**src/rtl/msk_encoder_pkg.sv**
```systemverilog
// Shared types and sizing helpers for the masked share encoder.
package msk_encoder_pkg;

  typedef enum logic [1:0] {
    IDLE = 2'd0,
    RUN  = 2'd1,
    DONE = 2'd2
  } state_e;

  // Number of randomness transfers needed to encode one word.
  function automatic int unsigned nchunk(input int unsigned nbits, input int unsigned chunk);
    return nbits / chunk;
  endfunction

  // Chunk counter width; at least one bit even for a single-chunk word.
  function automatic int unsigned cnt_width(input int unsigned nbits, input int unsigned chunk);
    int unsigned n;
    n = nbits / chunk;
    return (n <= 1) ? 1 : $clog2(n);
  endfunction

endpackage

```
**src/rtl/msk_share_chunk.sv**
```systemverilog
// Combinational per-chunk Boolean sharing: shares 0..d-2 come straight from
// the random bits, share d-1 absorbs the data bit. Output is bit-interleaved
// (share j of bit k at index d*k+j).
module msk_share_chunk #(
  parameter int unsigned d     = 2,
  parameter int unsigned CHUNK = 32
) (
  input  logic [CHUNK-1:0]       data_chunk_i,
  input  logic [(d-1)*CHUNK-1:0] rnd_i,
  output logic [d*CHUNK-1:0]     shares_c_o
);

  // Build the d shares of every bit in the chunk.
  always_comb begin
    logic acc;
    shares_c_o = '0;
    acc        = 1'b0;
    for (int k = 0; k < CHUNK; k++) begin
      acc = data_chunk_i[k];
      for (int j = 0; j < d - 1; j++) begin
        shares_c_o[d*k+j] = rnd_i[j*CHUNK+k];
        acc               = acc ^ rnd_i[j*CHUNK+k];
      end
      shares_c_o[d*k+d-1] = acc;
    end
  end

endmodule

```
**src/rtl/msk_share_encoder.sv**
```systemverilog
// Masked encoder: serially turns an unshared Nbits word into its d-share
// interleaved Boolean sharing, consuming one (d-1)*CHUNK random word per chunk.
// Optional feature: MSK_ENCODER_ZEROIZE_EN clears the data register on DONE
// entry and the sharing register on DONE exit.
module msk_share_encoder
  import msk_encoder_pkg::*;
#(
  parameter int unsigned d     = 2,
  parameter int unsigned Nbits = 128,
  parameter int unsigned CHUNK = 32
) (
  input  logic                   clk,
  input  logic                   pre_syn_rst,
  input  logic                   start,
  input  logic [Nbits-1:0]       data_in,
  input  logic [(d-1)*CHUNK-1:0] rnd_in,
  input  logic                   rnd_valid,
  output logic                   rnd_ready,
  output logic [d*Nbits-1:0]     sharing_out,
  output logic                   sharing_valid,
  input  logic                   out_ack,
  output logic                   busy
);

  localparam int unsigned NCHUNK = nchunk(Nbits, CHUNK);
  localparam int unsigned CNT_W  = cnt_width(Nbits, CHUNK);
  localparam int unsigned SH_W   = d * CHUNK;

  state_e             state_q, state_d;
  logic [CNT_W-1:0]   cnt_q, cnt_d;
  logic [Nbits-1:0]   data_q, data_d;
  logic [d*Nbits-1:0] sharing_q, sharing_d;
  logic               rnd_ready_q, sharing_valid_q, busy_q;

  logic [CHUNK-1:0]   data_chunk_c;
  logic [SH_W-1:0]    shares_c;
  logic               xfer_c;

  assign xfer_c = rnd_valid & rnd_ready_q;

  // Select the data chunk addressed by the counter.
  always_comb begin
    data_chunk_c = '0;
    for (int c = 0; c < NCHUNK; c++) begin
      if (cnt_q == CNT_W'(c)) data_chunk_c = data_q[c*CHUNK +: CHUNK];
    end
  end

  msk_share_chunk #(
    .d     (d),
    .CHUNK (CHUNK)
  ) u_chunk (
    .data_chunk_i (data_chunk_c),
    .rnd_i        (rnd_in),
    .shares_c_o   (shares_c)
  );

  // Next-state, counter and datapath register updates.
  always_comb begin
    state_d   = state_q;
    cnt_d     = cnt_q;
    data_d    = data_q;
    sharing_d = sharing_q;
    case (state_q)
      IDLE: begin
        if (start) begin
          data_d  = data_in;
          cnt_d   = '0;
          state_d = RUN;
        end
      end
      RUN: begin
        if (xfer_c) begin
          for (int c = 0; c < NCHUNK; c++) begin
            if (cnt_q == CNT_W'(c)) sharing_d[c*SH_W +: SH_W] = shares_c;
          end
          cnt_d = cnt_q + CNT_W'(1);
          if (cnt_q == CNT_W'(NCHUNK - 1)) begin
            state_d = DONE;
`ifdef MSK_ENCODER_ZEROIZE_EN
            data_d  = '0;
`endif
          end
        end
      end
      DONE: begin
        if (out_ack) begin
          state_d   = IDLE;
`ifdef MSK_ENCODER_ZEROIZE_EN
          sharing_d = '0;
`endif
        end
      end
      default: state_d = IDLE;
    endcase
  end

  // State and datapath registers; status flags registered from the next state.
  always_ff @(posedge clk) begin
    if (pre_syn_rst) begin
      state_q         <= IDLE;
      cnt_q           <= '0;
      data_q          <= '0;
      sharing_q       <= '0;
      rnd_ready_q     <= 1'b0;
      sharing_valid_q <= 1'b0;
      busy_q          <= 1'b0;
    end else begin
      state_q         <= state_d;
      cnt_q           <= cnt_d;
      data_q          <= data_d;
      sharing_q       <= sharing_d;
      rnd_ready_q     <= (state_d == RUN);
      sharing_valid_q <= (state_d == DONE);
      busy_q          <= (state_d != IDLE);
    end
  end

  assign rnd_ready     = rnd_ready_q;
  assign sharing_valid = sharing_valid_q;
  assign busy          = busy_q;
  assign sharing_out   = sharing_q;

endmodule

```
**config.mk**
```make
export PLATFORM = asap7
export DESIGN_NAME = msk_share_encoder
export DESIGN_NICKNAME = d
export VERILOG_FILES = /design/src/rtl/msk_encoder_pkg.sv /design/src/rtl/msk_share_chunk.sv /design/src/rtl/msk_share_encoder.sv
export SDC_FILE = /design/constraint.sdc
export NUM_CORES = 1
export LEC_CHECK = 0
export BUFFER_PORTS_ARGS = -buffer_cell BUFx4_ASAP7_75t_R
export CAP_MARGIN = 5
export CORE_UTILIZATION = 60
export CORNER = BC
export DETAILED_ROUTE_END_ITERATION = 10
export PLACE_DENSITY = 0.89
export SLEW_MARGIN = 10
export SYNTH_ARGS = -nofsm -noshare
export SYNTH_HDL_FRONTEND = slang
export SYNTH_HIERARCHICAL = 1
export SYNTH_MINIMUM_KEEP_SIZE = 0
export SYNTH_SLANG_ARGS = --single-unit
```
**constraint.sdc**
```tcl
# times in ps, capacitances in fF
create_clock -name clk -period 470 [get_ports clk]
set_input_delay 117.5 -clock clk [delete_from_list [all_inputs] [get_ports clk]]
set_output_delay 117.5 -clock clk [all_outputs]
set_load 2 [all_outputs]
```
**asap7_excerpts/config.mk**
```make
# From asap7/config.mk (excerpt)
# The design's config.mk overrides what is set with ?=.
export DONT_USE_CELLS          = *x1p*_ASAP7* *xp*_ASAP7*
export DONT_USE_CELLS          += SDF* ICG*
export IO_PLACER_H             ?= M4
export IO_PLACER_V             ?= M5
export PLACE_DENSITY ?= 0.60
export MIN_ROUTING_LAYER       ?= M2
export MIN_CLK_ROUTING_LAYER   ?= M4
export MAX_ROUTING_LAYER       ?= M7
```
**asap7_excerpts/tech.lef**
```lef
# From asap7/lef/asap7_tech_1x_201209.lef (excerpt)
LAYER M2
  TYPE ROUTING ;
  DIRECTION HORIZONTAL ;
  WIDTH 0.018 ;
  PITCH 0.045 0.036 ;
END M2
LAYER M3
  TYPE ROUTING ;
  DIRECTION VERTICAL ;
  PITCH 0.036 ;
  WIDTH 0.018 ;
END M3
LAYER M4
  TYPE ROUTING ;
  DIRECTION HORIZONTAL ;
  PITCH 0.048 ;
  WIDTH 0.024 ;
END M4
LAYER M5
  TYPE ROUTING ;
  DIRECTION VERTICAL ;
  PITCH 0.048 ;
  WIDTH 0.024 ;
END M5
LAYER M6
  TYPE ROUTING ;
  DIRECTION HORIZONTAL ;
  PITCH 0.064 ;
  WIDTH 0.032 ;
END M6
LAYER M7
  TYPE ROUTING ;
  DIRECTION VERTICAL ;
  PITCH 0.064 ;
  WIDTH 0.032 ;
  TYPE ROUTING ;
  DIRECTION VERTICAL ;
END M7
# From asap7/lef/asap7sc7p5t_28_R_1x_220121a.lef (excerpt)
SITE asap7sc7p5t
  CLASS CORE ;
  SIZE 0.054 BY 0.270 ;
END asap7sc7p5t
```
**asap7_excerpts/setRC.tcl**
```tcl
# From asap7/setRC.tcl (excerpt)
# Resistance in kohm and capacitance in fF, per um of wire. Final timing uses extracted values instead.
set_layer_rc -layer M2 -resistance 4.62311E-02 -capacitance 1.84542E-01
set_layer_rc -layer M3 -resistance 3.63251E-02 -capacitance 1.53955E-01
set_layer_rc -layer M4 -resistance 2.03083E-02 -capacitance 1.89434E-01
set_layer_rc -layer M5 -resistance 1.93005E-02 -capacitance 1.71593E-01
set_layer_rc -layer M6 -resistance 1.18619E-02 -capacitance 1.76146E-01
set_layer_rc -layer M7 -resistance 1.25311E-02 -capacitance 1.47030E-01
set_wire_rc -signal -resistance 3.23151E-02 -capacitance 1.73323E-01
set_wire_rc -clock -resistance 5.13971E-02 -capacitance 1.44549E-01
```
**asap7_excerpts/cells.lib**
```liberty
/* Parts of the Liberty data used for synthesis and timing (excerpt, values as in the source).
   Cells: for some kinds of gate, the type with the most total area after synthesis of the first
   run. It also covers part of the worst setup path after synthesis of the first run. Delay tables
   are given for some arcs of that path, cut to the rows and columns near its slews and loads. All
   files have the units and conditions of the first. Other cells, attributes and tables are omitted.
   */
/* asap7/lib/NLDM/asap7sc7p5t_INVBUF_RVT_FF_nldm_220122.lib.gz */
library (asap7sc7p5t_INVBUF_RVT_FF_nldm_211120) {
  delay_model : table_lookup;
  capacitive_load_unit (1,ff);
  leakage_power_unit : "1pW";
  time_unit : "1ps";
  voltage_unit : "1V";
  nom_temperature : 0;
  nom_voltage : 0.77;
  operating_conditions (PVT_0P77V_0C) {
    process : 1;
    temperature : 0;
    voltage : 0.77;
  }
  lu_table_template (delay_template_7x7_x1) {
    variable_1 : input_net_transition;
    variable_2 : total_output_net_capacitance;
  }
  cell (BUFx6f_ASAP7_75t_R) {
    area : 0.1458;
    pin (Y) {
      direction : output;
      function : "A";
      timing () {
        related_pin : "A";
        timing_sense : positive_unate;
        timing_type : combinational;
        cell_fall (delay_template_7x7_x1) {
          index_1 ("10, 20, 40");
          index_2 ("11.52, 23.04");
          values ( \
            "17.745, 22.5971", \
            "20.795, 25.6444", \
            "25.426, 30.38" \
          );
        }
      }
    }
    pin (A) {
      direction : input;
      capacitance : 1.33316;
    }
  }
  cell (INVx1_ASAP7_75t_R) {
    area : 0.04374;
    leakage_power () {
      value : 32.6162;
    }
    pin (Y) {
      direction : output;
      function : "!A";
      timing () {
        related_pin : "A";
        timing_sense : negative_unate;
        timing_type : combinational;
        cell_fall (delay_template_7x7_x1) {
          index_1 ("5, 10");
          index_2 ("0.72, 1.44, 2.88");
          values ( \
            "4.69356, 6.37879, 9.72935", \
            "5.91043, 7.93671, 11.3697" \
          );
        }
      }
    }
    pin (A) {
      direction : input;
      capacitance : 0.683716;
    }
  }
}
/* asap7/lib/NLDM/asap7sc7p5t_OA_RVT_FF_nldm_211120.lib.gz */
library (asap7sc7p5t_OA_RVT_FF_nldm_211120) {
  cell (OA211x2_ASAP7_75t_R) {
    area : 0.11664;
    leakage_power () {
      value : 109.87;
    }
    pin (Y) {
      direction : output;
      function : "(A1 * B * C) + (A2 * B * C)";
    }
    pin (A1) {
      direction : input;
      capacitance : 0.541166;
    }
    pin (A2) {
      direction : input;
      capacitance : 0.570419;
    }
    pin (B) {
      direction : input;
      capacitance : 0.437017;
    }
    pin (C) {
      direction : input;
      capacitance : 0.447261;
    }
  }
}
/* asap7/lib/NLDM/asap7sc7p5t_SIMPLE_RVT_FF_nldm_211120.lib.gz */
library (asap7sc7p5t_SIMPLE_RVT_FF_nldm_250407) {
  lu_table_template (delay_template_7x7) {
    variable_1 : input_net_transition;
    variable_2 : total_output_net_capacitance;
  }
  cell (NAND2x1_ASAP7_75t_R) {
    area : 0.08748;
    cell_leakage_power : 73.0228;
    leakage_power () {
      value : 73.0228;
    }
    pin (Y) {
      direction : output;
      function : "(!A) + (!B)";
      timing () {
        related_pin : "B";
        timing_sense : negative_unate;
        timing_type : combinational;
        cell_rise (delay_template_7x7) {
          index_1 ("5, 10, 20");
          index_2 ("0.72, 1.44, 2.88");
          values ( \
            "6.22961, 8.31209, 12.2772", \
            "7.80387, 9.91639, 13.8902", \
            "10.0462, 12.84, 17.2648" \
          );
        }
      }
    }
    pin (A) {
      direction : input;
      capacitance : 1.07898;
    }
    pin (B) {
      direction : input;
      capacitance : 1.08055;
    }
  }
  cell (OR5x1_ASAP7_75t_R) {
    area : 0.11664;
    pin (Y) {
      direction : output;
      function : "(A) + (B) + (C) + (D) + (E)";
      timing () {
        related_pin : "E";
        timing_sense : positive_unate;
        timing_type : combinational;
        cell_fall (delay_template_7x7) {
          index_1 ("5, 10");
          index_2 ("2.88, 5.76");
          values ( \
            "39.835, 48.3359", \
            "40.6736, 49.1681" \
          );
        }
      }
    }
    pin (A) {
      direction : input;
      capacitance : 0.56734;
    }
    pin (B) {
      direction : input;
      capacitance : 0.522478;
    }
    pin (C) {
      direction : input;
      capacitance : 0.520474;
    }
    pin (D) {
      direction : input;
      capacitance : 0.52088;
    }
    pin (E) {
      direction : input;
      capacitance : 0.561649;
    }
  }
}
/* asap7/lib/NLDM/asap7sc7p5t_SEQ_RVT_FF_nldm_220123.lib */
library (asap7sc7p5t_SEQ_RVT_FF_nldm_220123) {
  cell (DFFHQNx1_ASAP7_75t_R) {
    area : 0.2916;
    leakage_power () {
      value : 150.698;
    }
    pin (QN) {
      direction : output;
      function : "IQN";
    }
    pin (CLK) {
      direction : input;
      capacitance : 0.52201;
    }
    pin (D) {
      direction : input;
      capacitance : 0.62135;
    }
    ff (IQN,IQNN) {
      clocked_on : "CLK";
      next_state : "!D";
    }
  }
}
```
# Word-level counts from Yosys, hierarchy flattened
# Cells that the tools add are included.
# totals
register_bits	391
inputBits	165
# classes
add_sub_neg	1
eq_ne	9
mux	12
n_bitwise	33
n_reduce_logical	10
# ops
op	count
two-way mux 32 bit	4
XOR 1 bit	32
AND reduction 3 bit	5
two-way mux 2 bit	6
== test 2 bit (second input constant)	4
== test 2 x 1 -> 1 bit (second input constant)	3
one-hot mux 2 bit (3 select lines)	1
logical NOT 2 bit	2
inequality test 2 bit (second input constant)	2
one-hot mux 2 bit (2 select lines)	1
nonzero test 2 bit	2
adder 2 x 1 -> 2 bit (second input constant)	1
AND reduction 2 bit	1
AND 1 bit	1

# Logic depth before layout (Yosys ltp)
# Gate-level depths: netlist of the first run.
# logic_depth
ltp_word	6
ltp_mapped	8

# Cells and area by module
# The synthesis of the first run kept the hierarchy.
# by_module_without_submodules
mod	instances	cells_each	area_per_inst_um2
msk_share_encoder	1	1785	237.319
msk_share_chunk	1	64	7.932

# Worst setup path after synthesis of the first run
# No wires, ideal clock.
# synth_timing
path_kind	input to register
from	input port rnd_valid
to	register sharing_q[201], in the netlist sharing_out[201]
setup_time_ps	15.2
arrival_ps	231.7
required_time_ps	454.8
path_slack_ps	223.1
cell_stages	6
path_buffers	2
path_cell_list	INVx1 OR5x1 BUFx6f BUFx12f NAND2x1 OA211x2
# synth_between
elab_chain_len	2
# synth_lines
item	line	source
start, declared	msk_share_encoder.sv:17	input logic rnd_valid,
AND 1 bit	msk_share_encoder.sv:39	assign xfer_c = rnd_valid & rnd_ready_q;
AND reduction 3 bit (no line)	-	
end signal, assigned	msk_share_encoder.sv:112	sharing_q <= sharing_d;
end, declared	msk_share_encoder.sv:32	logic [d*Nbits-1:0] sharing_q, sharing_d;
# No other way between the ends.
# A chain may end at the register's enable or synchronous reset.

# Worst setup path after layout of the first run
# layout_timing
from	register cnt_q[0]
to	register sharing_q[83], in the netlist sharing_out[83]
# layout_between
elab_chain_len	6
# layout_lines
item	line	source
start, declared	msk_share_encoder.sv:30	logic [CNT_W-1:0] cnt_q, cnt_d;
start signal, assigned	msk_share_encoder.sv:110	cnt_q <= cnt_d;
logical NOT 2 bit	msk_share_encoder.sv:45	if (cnt_q == CNT_W'(c)) data_chunk_c = data_q[c*CHUNK +: CHUNK];
two-way mux 32 bit (3 in a row)	msk_share_encoder.sv:45	
two-way mux 32 bit *	msk_share_encoder.sv:45	
named net data_chunk_c[9]	msk_share_encoder.sv:35	logic [CHUNK-1:0] data_chunk_c;
XOR 1 bit *	msk_share_chunk.sv:22	acc = acc ^ rnd_i[j*CHUNK+k];
named net shares_c[19]	msk_share_encoder.sv:36	logic [SH_W-1:0] shares_c;
# Mark *: on every way through the listed nets, which the timed path passes. The rest lies on a longest branch.

# Cells and area after synthesis of the first run, for the excerpt's cell types
# synth_cells_by_type
cell	count	total_area_um2
DFFHQNx1	389	113.432
OA211x2	416	48.522
NAND2x1	387	33.855
INVx1	294	12.860
BUFx6f	7	1.021
OR5x1	1	0.117
other types (18)	355	35.444
total	1849	245.250

# Slew, load and delay along the worst setup path after synthesis of the first run
# No wires, ideal clock.
# synth_launch
path_kind	input to register
port_arrival_ps	117.5
# synth_path_arcs
cell	arc	edges	input_slew_ps	fanout	load_fF	arc_delay_ps
INVx1	A->Y	rise->fall	0.0	3	1.80	5.6
OR5x1	E->Y	fall->fall	9.5	3	3.00	40.9
BUFx6f	A->Y	fall->fall	23.2	10	16.45	23.6
BUFx12f	A->Y	fall->fall	17.7	10	10.81	17.7
NAND2x1	B->Y	fall->rise	9.2	1	0.44	6.7
OA211x2	B->Y	rise->rise	11.0	1	0.62	19.6
# synth_path_end
arrival_ps	231.7
required_time_ps	454.8
path_slack_ps	223.1

==> results of run 1 <==
[area by class of cell]
cell class	count	area [sq um]
inverter	296	13.0
fill	1851	113
tap	148	4.32
sequential	389	113
timing repair buffer	450	46.1
multi-input combinational	983	102
clock buffer	77	10.7
[cells in the mapped netlist]
cell and number:
NAND2x1 387, INVx1 294, INVx4 1, OR3x1 4
BUFx6f 7, INVx3 1, AND2x2 2, DFFHQNx1 389
OA21x2 1, BUFx4f 2, XOR2x1 32, AND3x1 3
AO21x1 32, OR4x1 4, OA33x2 1, BUFx2 127
BUFx12f 13, OR2x2 64, AOI21x1 2, OR5x1 1
BUFx3 32, OA211x2 416, OAI21x1 32, NOR2x1 2
[sequential cells by signal, summed over array words and instances (netlist names)]
| signal | count |
|---|---|
| sharing_out | 256 |
| data_q | 128 |
| cnt_q | 2 |
| state_q | 2 |
| busy | 1 |
[layer usage]
| layer | part of all wire | up-vias |
|---|---|---|
| M3 | 0.44 | 1360 |
| M4 | 0.14 | 297 |
| M7 | 0 | - |
| M6 | 0 | 0 |
| M1 | - | 6618 |
| M5 | 0.050 | 0 |
| M2 | 0.37 | 9231 |
[per-stage QoR]
step	utilization	hold WS, ps	power, W	worst slack (ps)
2_1_floorplan	-	50.3	0.00166	223
3_3_place_gp	0.693	51.2	0.00175	141
3_5_place_dp	0.693	51.4	0.00176	136
4_1_cts	0.720	51.9	0.00270	180
5_1_grt	0.720	51.6	0.00276	160
6_report	0.720	52.1	0.00270	169
[worst max path at each step]
| stage | startpoint | endpoint | slack (ps) | depth (start not counted) |
|---|---|---|---|---|
| after floorplan | rnd_valid | sharing_out[201]$_SDFFE_PP0P_ | 223 | 6 |
| after global placement | rnd_valid | sharing_out[212]$_SDFFE_PP0P_ | 141 | 6 |
| after detailed placement | rnd_valid | sharing_out[215]$_SDFFE_PP0P_ | 136 | 6 |
| after CTS | cnt_q[1]$_SDFFE_PP0P_ | sharing_out[83]$_SDFFE_PP0P_ | 180 | 6 |
| after global routing | cnt_q[1]$_SDFFE_PP0P_ | sharing_out[153]$_SDFFE_PP0P_ | 160 | 6 |
| final | cnt_q[0]$_SDFFE_PP0P_ | sharing_out[83]$_SDFFE_PP0P_ | 169 | 6 |
[power by group through the flow]
stage / clock (W) / sequential, W / combinational [W]
global placement: 0 / 0.00139 / 0.000358
CTS: 0.000983 / 0.00136 / 0.000363
global route: 0.00102 / 0.00136 / 0.000380
finish: 0.000981 / 0.00136 / 0.000365
floorplan: 0 / 0.00139 / 0.000267
detailed placement: 0 / 0.00139 / 0.000361
[cells by family (layout without fill, tap and decap cells)]
| group | count (synthesis) | in the layout | synth area share |
|---|---|---|---|
| compound gates | 484 | 484 | 0.226 |
| buf+inv | 477 | 823 | 0.121 |
| simple gates | 467 | 467 | 0.167 |
| xor+xnor | 32 | 32 | 0.0228 |
| flops | 389 | 389 | 0.463 |
[worst max-delay path: cells and delay by family, from the launching register on]
| family | cells | cell delay (ps) |
|---|---|---|
| DFF | 1 | 54 |
| and+or+nand+nor | 1 | 38 |
| buffers and inverters | 1 | 28 |
| xor gates and xnor gates | 1 | 24 |
| AOI/OAI and AO/OA | 3 | 68 |
==> impl_metrics.py, run 1 <==
metrics = {
    "run_status": {
        "outcome": "completed",
    },
    "synthesis": {
        "synth.avg_cell_area_sq_um": 0.133,
        "syn_nets": 2014,
        "ys_seq_elements": 389,
        "yosysTopAreaCellShare": 0.463,
        "ys_types": 24,
        "yosysTopAreaCell": "DFFHQNx1",
        "yosysSeqAreaShare": 0.463,
        "syn-instance-count": 1849,
        "ys_warn_count": 33,
        "syn_area_sq_um": 245,
        "synth_area_leaders": "DFFHQNx1, OA211x2, NAND2x1",
    },
    "clock_tree": {
        "clock-sinks": 389,
        "clk_latency_ps": 76,
        "post_cts_resized": 0,
        "clk_pin_slew_worst_paths_ps": 12,
        "cts_hold_buf": 0,
        "cts.path.max_buffers": 3,
        "numCtsBuffers": 43,
        "cts_tree": "done",
        "postCtsSetupBuffers": 0,
        "htree_levels": 2,
        "clock-root-buffer": "BUFx4",
    },
    "route": {
        "m4WireLength_um": 805,
        "wire_per_inst_um": 2.37,
        "wl_m2_um": 2050,
        "vias_per_cell": 7.47,
        "drt-pass1-iter-count": 4,
        "drc": 0,
        "postRouteAntennaNets": 0,
        "vias": 17506,
        "m3WireLength_um": 2420,
        "first_iter_violations": 611,
        "drt-total-wl_um": 5550,
    },
    "die": {
        "core_area_sq_um": 402,
        "start_util": 0.609,
        "rows": 74,
        "die_y_um": 22.2,
        "die_area_sq_um": 494,
        "ios": 424,
        "die_w_um": 22.2,
    },
    "grt": {
        "use_m4": 0.0483,
        "use_m3": 0.239,
        "use_m2": 0.332,
        "grt_util_all_layers": 0.132,
        "grt_max_degree": 97,
        "grt_pass1_wl_um": 8420,
        "grt_overflow": 0,
        "top_usage_layer": "M2",
        "grt_pass1_vias": 15812,
    },
    "worst_setup_path": {
        "worstPathCellList": "BUFx6f -> NAND2x1 -> OA211x2 -> AO21x1 -> XOR2x1 -> OA211x2",
        "critPathMostFrequentCell": "OA211x2",
        "worstReg2RegStart": "cnt_q[0]$_SDFFE_PP0P_",
        "crit_slowest_cell": "DFFHQNx2",
        "start_kind": "flop",
        "path_max_fanout": 96,
        "crit_type": "flop to flop",
        "rr_endpoint": "sharing_out[83]$_SDFFE_PP0P_",
        "rr_worst_depth": 6,
        "cp.required_ps": 535,
        "arrival_ps": 366,
        "slowest_delay_ps": 54,
        "endpoint_kind": "flop",
        "r2r_slack_ps": 169,
    },
    "pwr": {
        "ir_drop_v": 0.00318,
        "p_per_area_mw_per_mm2": 9330,
        "p_leak_nw": 196,
        "p_sw_frac": 0.238,
        "internal-power_w": 0.00206,
        "combPwrFrac": 0.135,
        "p_sw_w": 0.000643,
        "p_clk_frac": 0.363,
        "power_frac_seq": 0.502,
    },
    "place": {
        "dpl.hpwl_um": 4040,
        "place_congestion": 0.570,
        "place_area_sq_um": 279,
        "place_inst": 2266,
        "io_buffer_count": 423,
    },
    "timing": {
        "setup_viol": 0,
        "slew_headroom": 0.205,
        "final.min_clock_period_ps": 301,
        "finalMaxSlewViolations": 0,
        "finalCritPeriodShare": 0.640,
        "fin_setup_tns_ps": 0,
        "tightest_slew_ps": 254,
        "final-hold-violation-count": 0,
        "skew_ps": 5.27,
        "fmax_ghz": 3.33,
        "grt_setup_unrepaired": "no",
    },
    "layout": {
        "nNetsFinal": 2328,
        "fin_area_sq_um": 290,
        "final_cell_mix": "BUFx4, OA211x2, DFFHQNx1, NAND2x1, INVx1",
        "syn2layout_area_growth_pct": 18.2,
        "stdcell_count": 2343,
        "layout-drive-gt1-share": 0.465,
        "layout_commonest_cell": "BUFx4",
        "diodes": 0,
    },
    "flow_run": {
        "drv_cap": 0,
    },
    "worst_hold_path": {
        "min_path_type": "flop to flop",
        "min_from": "data_q[127]$_SDFFE_PP0P_",
        "min_path_cells": 2,
        "worstHoldEndpoint": "data_q[127]$_SDFFE_PP0P_",
    },
}
(Power assumes the default switching activity.)
==> inputs of run 2 (changes only) <==
- ABC_AREA: not set -> 1
- CORE_UTILIZATION: 60 -> 56
- PLACE_DENSITY: 0.89 -> 0.83
- clock period: 470 -> 286 ps (I/O delays scaled with it)
==> run 2 against run 1 <==
Clock skew grew 5.1 ps. Register-to-register slack lost 150 ps. Critical path type unchanged. Count of clock-buffer cells in the layout shrank 48. Maximum frequency grew 14%. Highest routed layer unchanged. Non-clock buffer count grew 31. Clock power grew 60%.
==> impl_metrics.py, run 2 <==
metrics = {
    "die": {
        "rows": 81,
        "core_area_sq_um": 482,
        "die_w_um": 24.1,
        "ios": 424,
        "start_util": 0.567,
        "die_y_um": 24.1,
        "die_area_sq_um": 580,
    },
    "worst_setup_path": {
        "cp_num_buf_inv": 2,
        "endpoint_kind": "flop",
        "worstPathCellList": "INVx3 -> NAND2x2 -> NOR2x2 -> BUFx6f -> NAND2x1 -> AOI21x1",
        "critPathLaunch": "cnt_q[1]$_SDFFE_PP0P_",
        "rr_worst_depth": 6,
        "crit_type": "flop to flop",
        "path_max_fanout": 37,
        "cp.depth": 6,
        "worstReg2RegStart": "cnt_q[1]$_SDFFE_PP0P_",
        "crit_slowest_cell": "DFFHQNx1",
        "cp.required_ps": 347,
        "start_kind": "flop",
        "slowest_delay_ps": 60,
        "rr_endpoint": "sharing_out[162]$_SDFFE_PP0P_",
        "r2r_slack_ps": 21,
        "cp_top_family": "simple AND/OR/NAND/NOR gates",
        "crit_end": "sharing_out[162]$_SDFFE_PP0P_",
        "arrival_ps": 326,
    },
    "timing": {
        "setup_viol": 0,
        "skew_ps": 10.4,
        "finalMaxSlewViolations": 0,
        "holdWs_ps": 18.7,
        "tightest_slew_ps": 161,
        "final-hold-violation-count": 0,
        "fin_setup_tns_ps": 0,
        "fmax_ghz": 3.78,
        "final.min_clock_period_ps": 265,
        "grt_setup_unrepaired": "no",
        "finalCritPeriodShare": 0.925,
        "slew_headroom": 0.497,
    },
    "synthesis": {
        "synth_flop_cell": "DFFHQNx1",
        "syn_area_sq_um": 273,
        "ys_top_cells_by_count": "AOI21x1, DFFHQNx1, NAND2x1",
        "yosysTopAreaCell": "DFFHQNx1",
        "syn_nets": 2197,
        "ys_types": 23,
        "async_flop_share": 0,
        "ys_warn_count": 33,
        "yosysSeqAreaShare": 0.415,
        "yosysTopAreaCellShare": 0.415,
        "syn-instance-count": 2032,
        "synth.avg_cell_area_sq_um": 0.134,
        "synth_area_leaders": "DFFHQNx1, AOI21x1, OAI21x1",
        "ys_seq_elements": 389,
    },
    "grt": {
        "use_m4": 0.0335,
        "top_usage_layer": "M2",
        "grt_pass1_wl_um": 9530,
        "use_m2": 0.319,
        "grt_pass1_vias": 16848,
        "grt_overflow": 0,
        "grt_max_degree": 85,
        "use_m3": 0.243,
        "grt_util_all_layers": 0.128,
    },
    "layout": {
        "final_cell_mix": "BUFx4, AOI21x1, DFFHQNx1, NAND2x1, INVx1",
        "fin_area_sq_um": 321,
        "diodes": 0,
        "nNetsFinal": 2501,
        "syn2layout_area_growth_pct": 17.7,
        "layout_commonest_cell": "BUFx4",
        "largest_reg_flops": 256,
        "layout-drive-gt1-share": 0.307,
    },
    "clock_tree": {
        "clk_latency_ps": 72,
        "postCtsSetupBuffers": 0,
        "cts_hold_buf": 0,
        "htree_levels": 1,
        "numCtsBuffers": 20,
        "cts.path.max_buffers": 3,
        "cts_tree": "done",
        "clk_pin_slew_worst_paths_ps": 16,
        "clock-root-buffer": "BUFx8",
        "clock-sinks": 389,
        "post_cts_resized": 0,
    },
    "run_status": {
        "outcome": "completed",
    },
    "route": {
        "drt-total-wl_um": 6250,
        "vias": 18904,
        "first_iter_violations": 339,
        "vias_per_cell": 7.53,
        "drc": 0,
        "drt-pass1-iter-count": 4,
        "wire_per_inst_um": 2.49,
        "postRouteAntennaNets": 0,
    },
    "pwr": {
        "p_leak_nw": 214,
        "ir_drop_v": 0.0115,
        "p_per_area_mw_per_mm2": 13900,
    },
    "flow_run": {
        "drv_cap": 0,
    },
    "worst_hold_path": {
        "min_path_type": "input port to flop",
    },
    "place": {
        "place_area_sq_um": 312,
        "place_congestion": 0.573,
        "io_buffer_count": 423,
        "dpl.hpwl_um": 4730,
    },
}
-- run 2: changes by cell type in the layout (fill, tap and decap cells not counted), sizes merged, moves of 7 or more --
cell,before,now
NOR2,2,9
AOI21,2,389
OAI21,32,256
NAND2,387,294
OR2,64,0
BUF,527,510
OA211,416,0
INV,296,270
OA22,0,64
OA21,1,128
AO21,32,0
-- run 2: through the flow --
stage | setup slack [ps] | util | total power, W | cells
3_3_place_gp | 26.4 | 0.649 | 0.00295 | 2476
2_1_floorplan | 90.7 | - | 0.00279 | 2032
5_1_grt | 12.4 | 0.667 | 0.00454 | 2511
6_report | 21.4 | 0.667 | 0.00445 | 2511
4_1_cts | 24.2 | 0.667 | 0.00446 | 2511
3_5_place_dp | 22.4 | 0.649 | 0.00295 | 2476
-- run 2: cells by family after synthesis --
| group | Yosys count | synth area share |
|---|---|---|
| AOI/OAI and AO/OA | 837 | 0.358 |
| buffers and inverters | 463 | 0.103 |
| DFF | 389 | 0.415 |
| and+or+nand+nor | 310 | 0.103 |
| xor gates and xnor gates | 33 | 0.0211 |
-- run 2: cell type report --
| type | count | area [sq um] |
|---|---|---|
| Clock inverter | 6 | 0.481 |
| Inverter | 264 | 11.6 |
| Clock buffer | 29 | 8.34 |
| Tap cell | 162 | 4.72 |
| Fill cell | 2349 | 161 |
| Multi-Input combinational cell | 1180 | 132 |
| Sequential cell | 389 | 113 |
| Timing Repair Buffer | 481 | 51.0 |
-- run 2: worst reg2reg max path, stage delays in order, from the launching register on --
cell and delay [ps]:
DFFHQNx1 60, INVx3 19, NAND2x2 54, NOR2x2 63
BUFx6f 38, NAND2x1 16, AOI21x1 7
-- run 2: per-layer routing --
metal | routed length [um] | vias to the layer above | part of all wire
M2 | 2370 | 10215 | 0.38
M4 | 725 | 265 | 0.12
M5 | 255 | 0 | 0.041
M7 | 0 | - | 0
M3 | 2900 | 1293 | 0.46
M1 | - | 7131 | -
M6 | 0 | 0 | 0
-- run 2: worst min path at each step --
stage	cells after the start	slack (ps)	end	startpoint
5_1_grt	2	13	data_q[59]$_SDFFE_PP0P_	data_in[59]
2_1_floorplan	2	46	data_q[10]$_SDFFE_PP0P_	data_q[10]$_SDFFE_PP0P_
3_3_place_gp	3	43	sharing_out[106]$_SDFFE_PP0P_	sharing_out[106]$_SDFFE_PP0P_
4_1_cts	2	15	data_q[52]$_SDFFE_PP0P_	data_in[52]
6_report	2	19	data_q[33]$_SDFFE_PP0P_	data_in[33]
3_5_place_dp	3	43	sharing_out[120]$_SDFFE_PP0P_	sharing_out[120]$_SDFFE_PP0P_
-- run 2: report_power, final --
group / switching (W) / internal (W) / total [W]
Combinational: 0.000392 / 0.000289 / 0.000681
Clock: 0.000730 / 0.000839 / 0.00157
Sequential: 0.0000512 / 0.00215 / 0.00220
Total: 0.00117 / 0.00328 / 0.00445
==> inputs of run 3 (changes only) <==
- SYNTH_HIERARCHICAL: 1 -> not set
- SYNTH_MINIMUM_KEEP_SIZE: 0 -> not set
==> run 3 against run 2 <==
The flow now finishes with violations (setup timing). Combinational power grew 19%. Sequential cell count is the same. Maximum frequency shrank 9.0%. Core utilization grew 1.5 points. Clock skew shrank 5.0 ps.
==> impl_metrics.py, run 3 <==
metrics = {
    "pwr": {
        "ir_drop_v": 0.00569,
        "p_per_area_mw_per_mm2": 15500,
        "internal-power_w": 0.00346,
        "p_leak_nw": 185,
        "p_sw_frac": 0.265,
        "power_frac_seq": 0.485,
        "p_sw_w": 0.00125,
        "p_clk_frac": 0.343,
        "combPwrFrac": 0.172,
    },
    "layout": {
        "multi_input_area_sq_um": 113,
        "fin_area_sq_um": 304,
        "final_core_util": 0.682,
        "final_cell_mix": "BUFx4, DFFHQNx1, INVx1, AOI21x1, AO21x1",
        "layout_commonest_cell": "BUFx4",
        "n_fill_cell": 2206,
        "seq_area_sq_um": 113,
        "largest_reg_flops": 256,
        "syn2layout_area_growth_pct": 20.6,
        "nNetsFinal": 2415,
        "diodes": 0,
        "layout-drive-gt1-share": 0.322,
    },
    "worst_setup_path": {
        "critPathLaunch": "cnt_q[1]$_SDFFE_PP0P_",
        "critPathMostFrequentCell": "BUFx6f",
        "cp_top_family": "compound AO/OA/AOI/OAI gates",
        "endpoint_kind": "flop",
        "rr_worst_depth": 7,
        "path_max_fanout": 64,
        "start_kind": "flop",
        "worstReg2RegStart": "cnt_q[1]$_SDFFE_PP0P_",
        "rr_endpoint": "sharing_out[216]$_SDFFE_PP0P_",
        "slowest_delay_ps": 53,
        "crit_type": "flop to flop",
        "r2r_slack_ps": -5,
        "arrival_ps": 352,
        "cp_num_buf_inv": 3,
        "cp.required_ps": 348,
        "crit_slowest_cell": "DFFHQNx2",
        "worstPathCellList": "INVx3 -> BUFx6f -> NAND2x1 -> NOR2x2 -> BUFx6f -> AO21x1 -> AOI21x1",
    },
    "route": {
        "m3WireLength_um": 2740,
        "m4WireLength_um": 785,
        "vias_per_cell": 7.35,
        "vias": 17906,
        "drt-total-wl_um": 6020,
        "drt-pass1-iter-count": 4,
        "first_iter_violations": 350,
        "wl_m2_um": 2240,
        "wire_per_inst_um": 2.47,
        "drc": 0,
        "postRouteAntennaNets": 0,
    },
    "clock_tree": {
        "clock-root-buffer": "BUFx4",
        "clk_pin_slew_worst_paths_ps": 13,
        "htree_levels": 2,
        "cts_hold_buf": 0,
        "cts_tree": "done",
        "postCtsSetupBuffers": 0,
        "cts.path.max_buffers": 3,
        "post_cts_resized": 0,
        "clk_latency_ps": 77,
        "numCtsBuffers": 44,
        "clock-sinks": 389,
    },
    "timing": {
        "grt_setup_unrepaired": "no",
        "final-hold-violation-count": 0,
        "holdWs_ps": 19.1,
        "finalMaxSlewViolations": 0,
        "setup_viol": 11,
        "final.min_clock_period_ps": 291,
        "slew_headroom": 0.167,
        "finalCritPeriodShare": 1.02,
        "skew_ps": 5.42,
        "fin_setup_tns_ps": -27.1,
        "tightest_slew_ps": 266,
        "fmax_ghz": 3.44,
        "setup_slack_ps": -4.67,
    },
    "synthesis": {
        "syn_area_sq_um": 252,
        "synth_area_leaders": "DFFHQNx1, AOI21x1, AO21x1",
        "synth.avg_cell_area_sq_um": 0.134,
        "ys_seq_elements": 389,
        "syn-instance-count": 1887,
        "yosysTopAreaCellShare": 0.450,
        "yosysSeqAreaShare": 0.450,
        "yosysTopAreaCell": "DFFHQNx1",
        "synth_flop_cell": "DFFHQNx1",
        "ys_warn_count": 1,
        "async_flop_share": 0,
        "ys_top_cells_by_count": "DFFHQNx1, INVx1, AOI21x1",
        "synth.most_common_cell": "DFFHQNx1",
        "ys_types": 22,
        "syn_nets": 2052,
    },
    "grt": {
        "grt_pass1_vias": 16621,
        "grt_max_degree": 97,
        "grt_pass1_wl_um": 9160,
        "grt_overflow": 0,
        "grt_util_all_layers": 0.133,
    },
    "flow_run": {
        "drv_cap": 0,
    },
    "worst_hold_path": {
        "min_from": "data_in[28]",
        "worstHoldEndpoint": "data_q[28]$_SDFFE_PP0P_",
        "min_path_cells": 2,
        "min_path_type": "input port to flop",
    },
    "die": {
        "core_area_sq_um": 446,
        "ios": 424,
        "start_util": 0.565,
        "die_w_um": 23.2,
        "rows": 78,
        "die_area_sq_um": 539,
        "die_y_um": 23.2,
    },
    "place": {
        "place_congestion": 0.570,
        "io_buffer_count": 423,
        "place_area_sq_um": 293,
        "dpl.hpwl_um": 4460,
    },
    "run_status": {
        "violations": "setup timing",
        "outcome": "finished with violations",
    },
}
## run 3: cell count changes in the layout (fill, tap and decap cells not counted), sizes merged, moves of 33 or more
cell	previous run	this run
AOI21	389	258
NOR2	9	104
NOR3	1	96
OA211	0	128
OA22	64	0
INV	270	303
OAI21	256	1
AO21	0	256
NAND2	294	164
OA21	128	4
## run 3: logic make-up after synthesis
logic type / count (synthesis) / synth area share
AO/OA/AOI/OAI: 647 / 0.270
XOR/XNOR: 32 / 0.0204
buffers and inverters: 450 / 0.101
flip-flops: 389 / 0.450
AND/OR/NAND/NOR: 369 / 0.159
## run 3: worst max path at each step
stage	depth (start not counted)	end	slack (ps)
finish	7	sharing_out[216]$_SDFFE_PP0P_	-5
global route	7	sharing_out[214]$_SDFFE_PP0P_	3
CTS	7	sharing_out[220]$_SDFFE_PP0P_	35
detailed placement	7	sharing_out[230]$_SDFFE_PP0P_	43
global placement	7	sharing_out[210]$_SDFFE_PP0P_	44
floorplan	6	data_q[10]$_SDFFE_PP0P_	83
## run 3: area by class of cell
class | instances | area share
timing repair buffer | 466 | 0.160
clock buffer | 72 | 0.0338
clock inverter | 3 | 0.00163
tap | 156 | 0.0150
inverter | 301 | 0.0440
multi-input combinational | 1048 | 0.373
sequential | 389 | 0.373
## run 3: metal layers
| metal | track usage | share of wire | vias up |
|---|---|---|---|
| M6 | 0 | 0 | 0 |
| M3 | 0.253 | 0.46 | 1301 |
| M1 | - | - | 6840 |
| M7 | 0 | 0 | - |
| M2 | 0.321 | 0.37 | 9495 |
| M4 | 0.0452 | 0.13 | 270 |
| M5 | 0.0307 | 0.041 | 0 |
## run 3: power groups by stage
| stage | logic, W | registers [W] | clock network, W |
|---|---|---|---|
| finish | 0.000807 | 0.00228 | 0.00162 |
| global route | 0.000838 | 0.00229 | 0.00168 |
| CTS | 0.000805 | 0.00228 | 0.00162 |
| detailed placement | 0.000803 | 0.00234 | 0 |
| global placement | 0.000796 | 0.00234 | 0 |
| floorplan | 0.000601 | 0.00233 | 0 |
## run 3: through the flow
step,power [W],setup slack (ps),instances
after floorplan,0.00293,83.3,1887
after global placement,0.00314,43.7,2360
after detailed placement,0.00315,43.4,2360
after CTS,0.00470,34.9,2435
after global routing,0.00481,2.83,2435
final,0.00470,-4.67,2435
## run 3: worst register-to-register path, stage by stage (launching register included)
cell      delay (ps)
DFFHQNx2          53
INVx3              9
BUFx6f            21
NAND2x1           31
NOR2x2            15
BUFx6f            23
AO21x1           114
AOI21x1           10
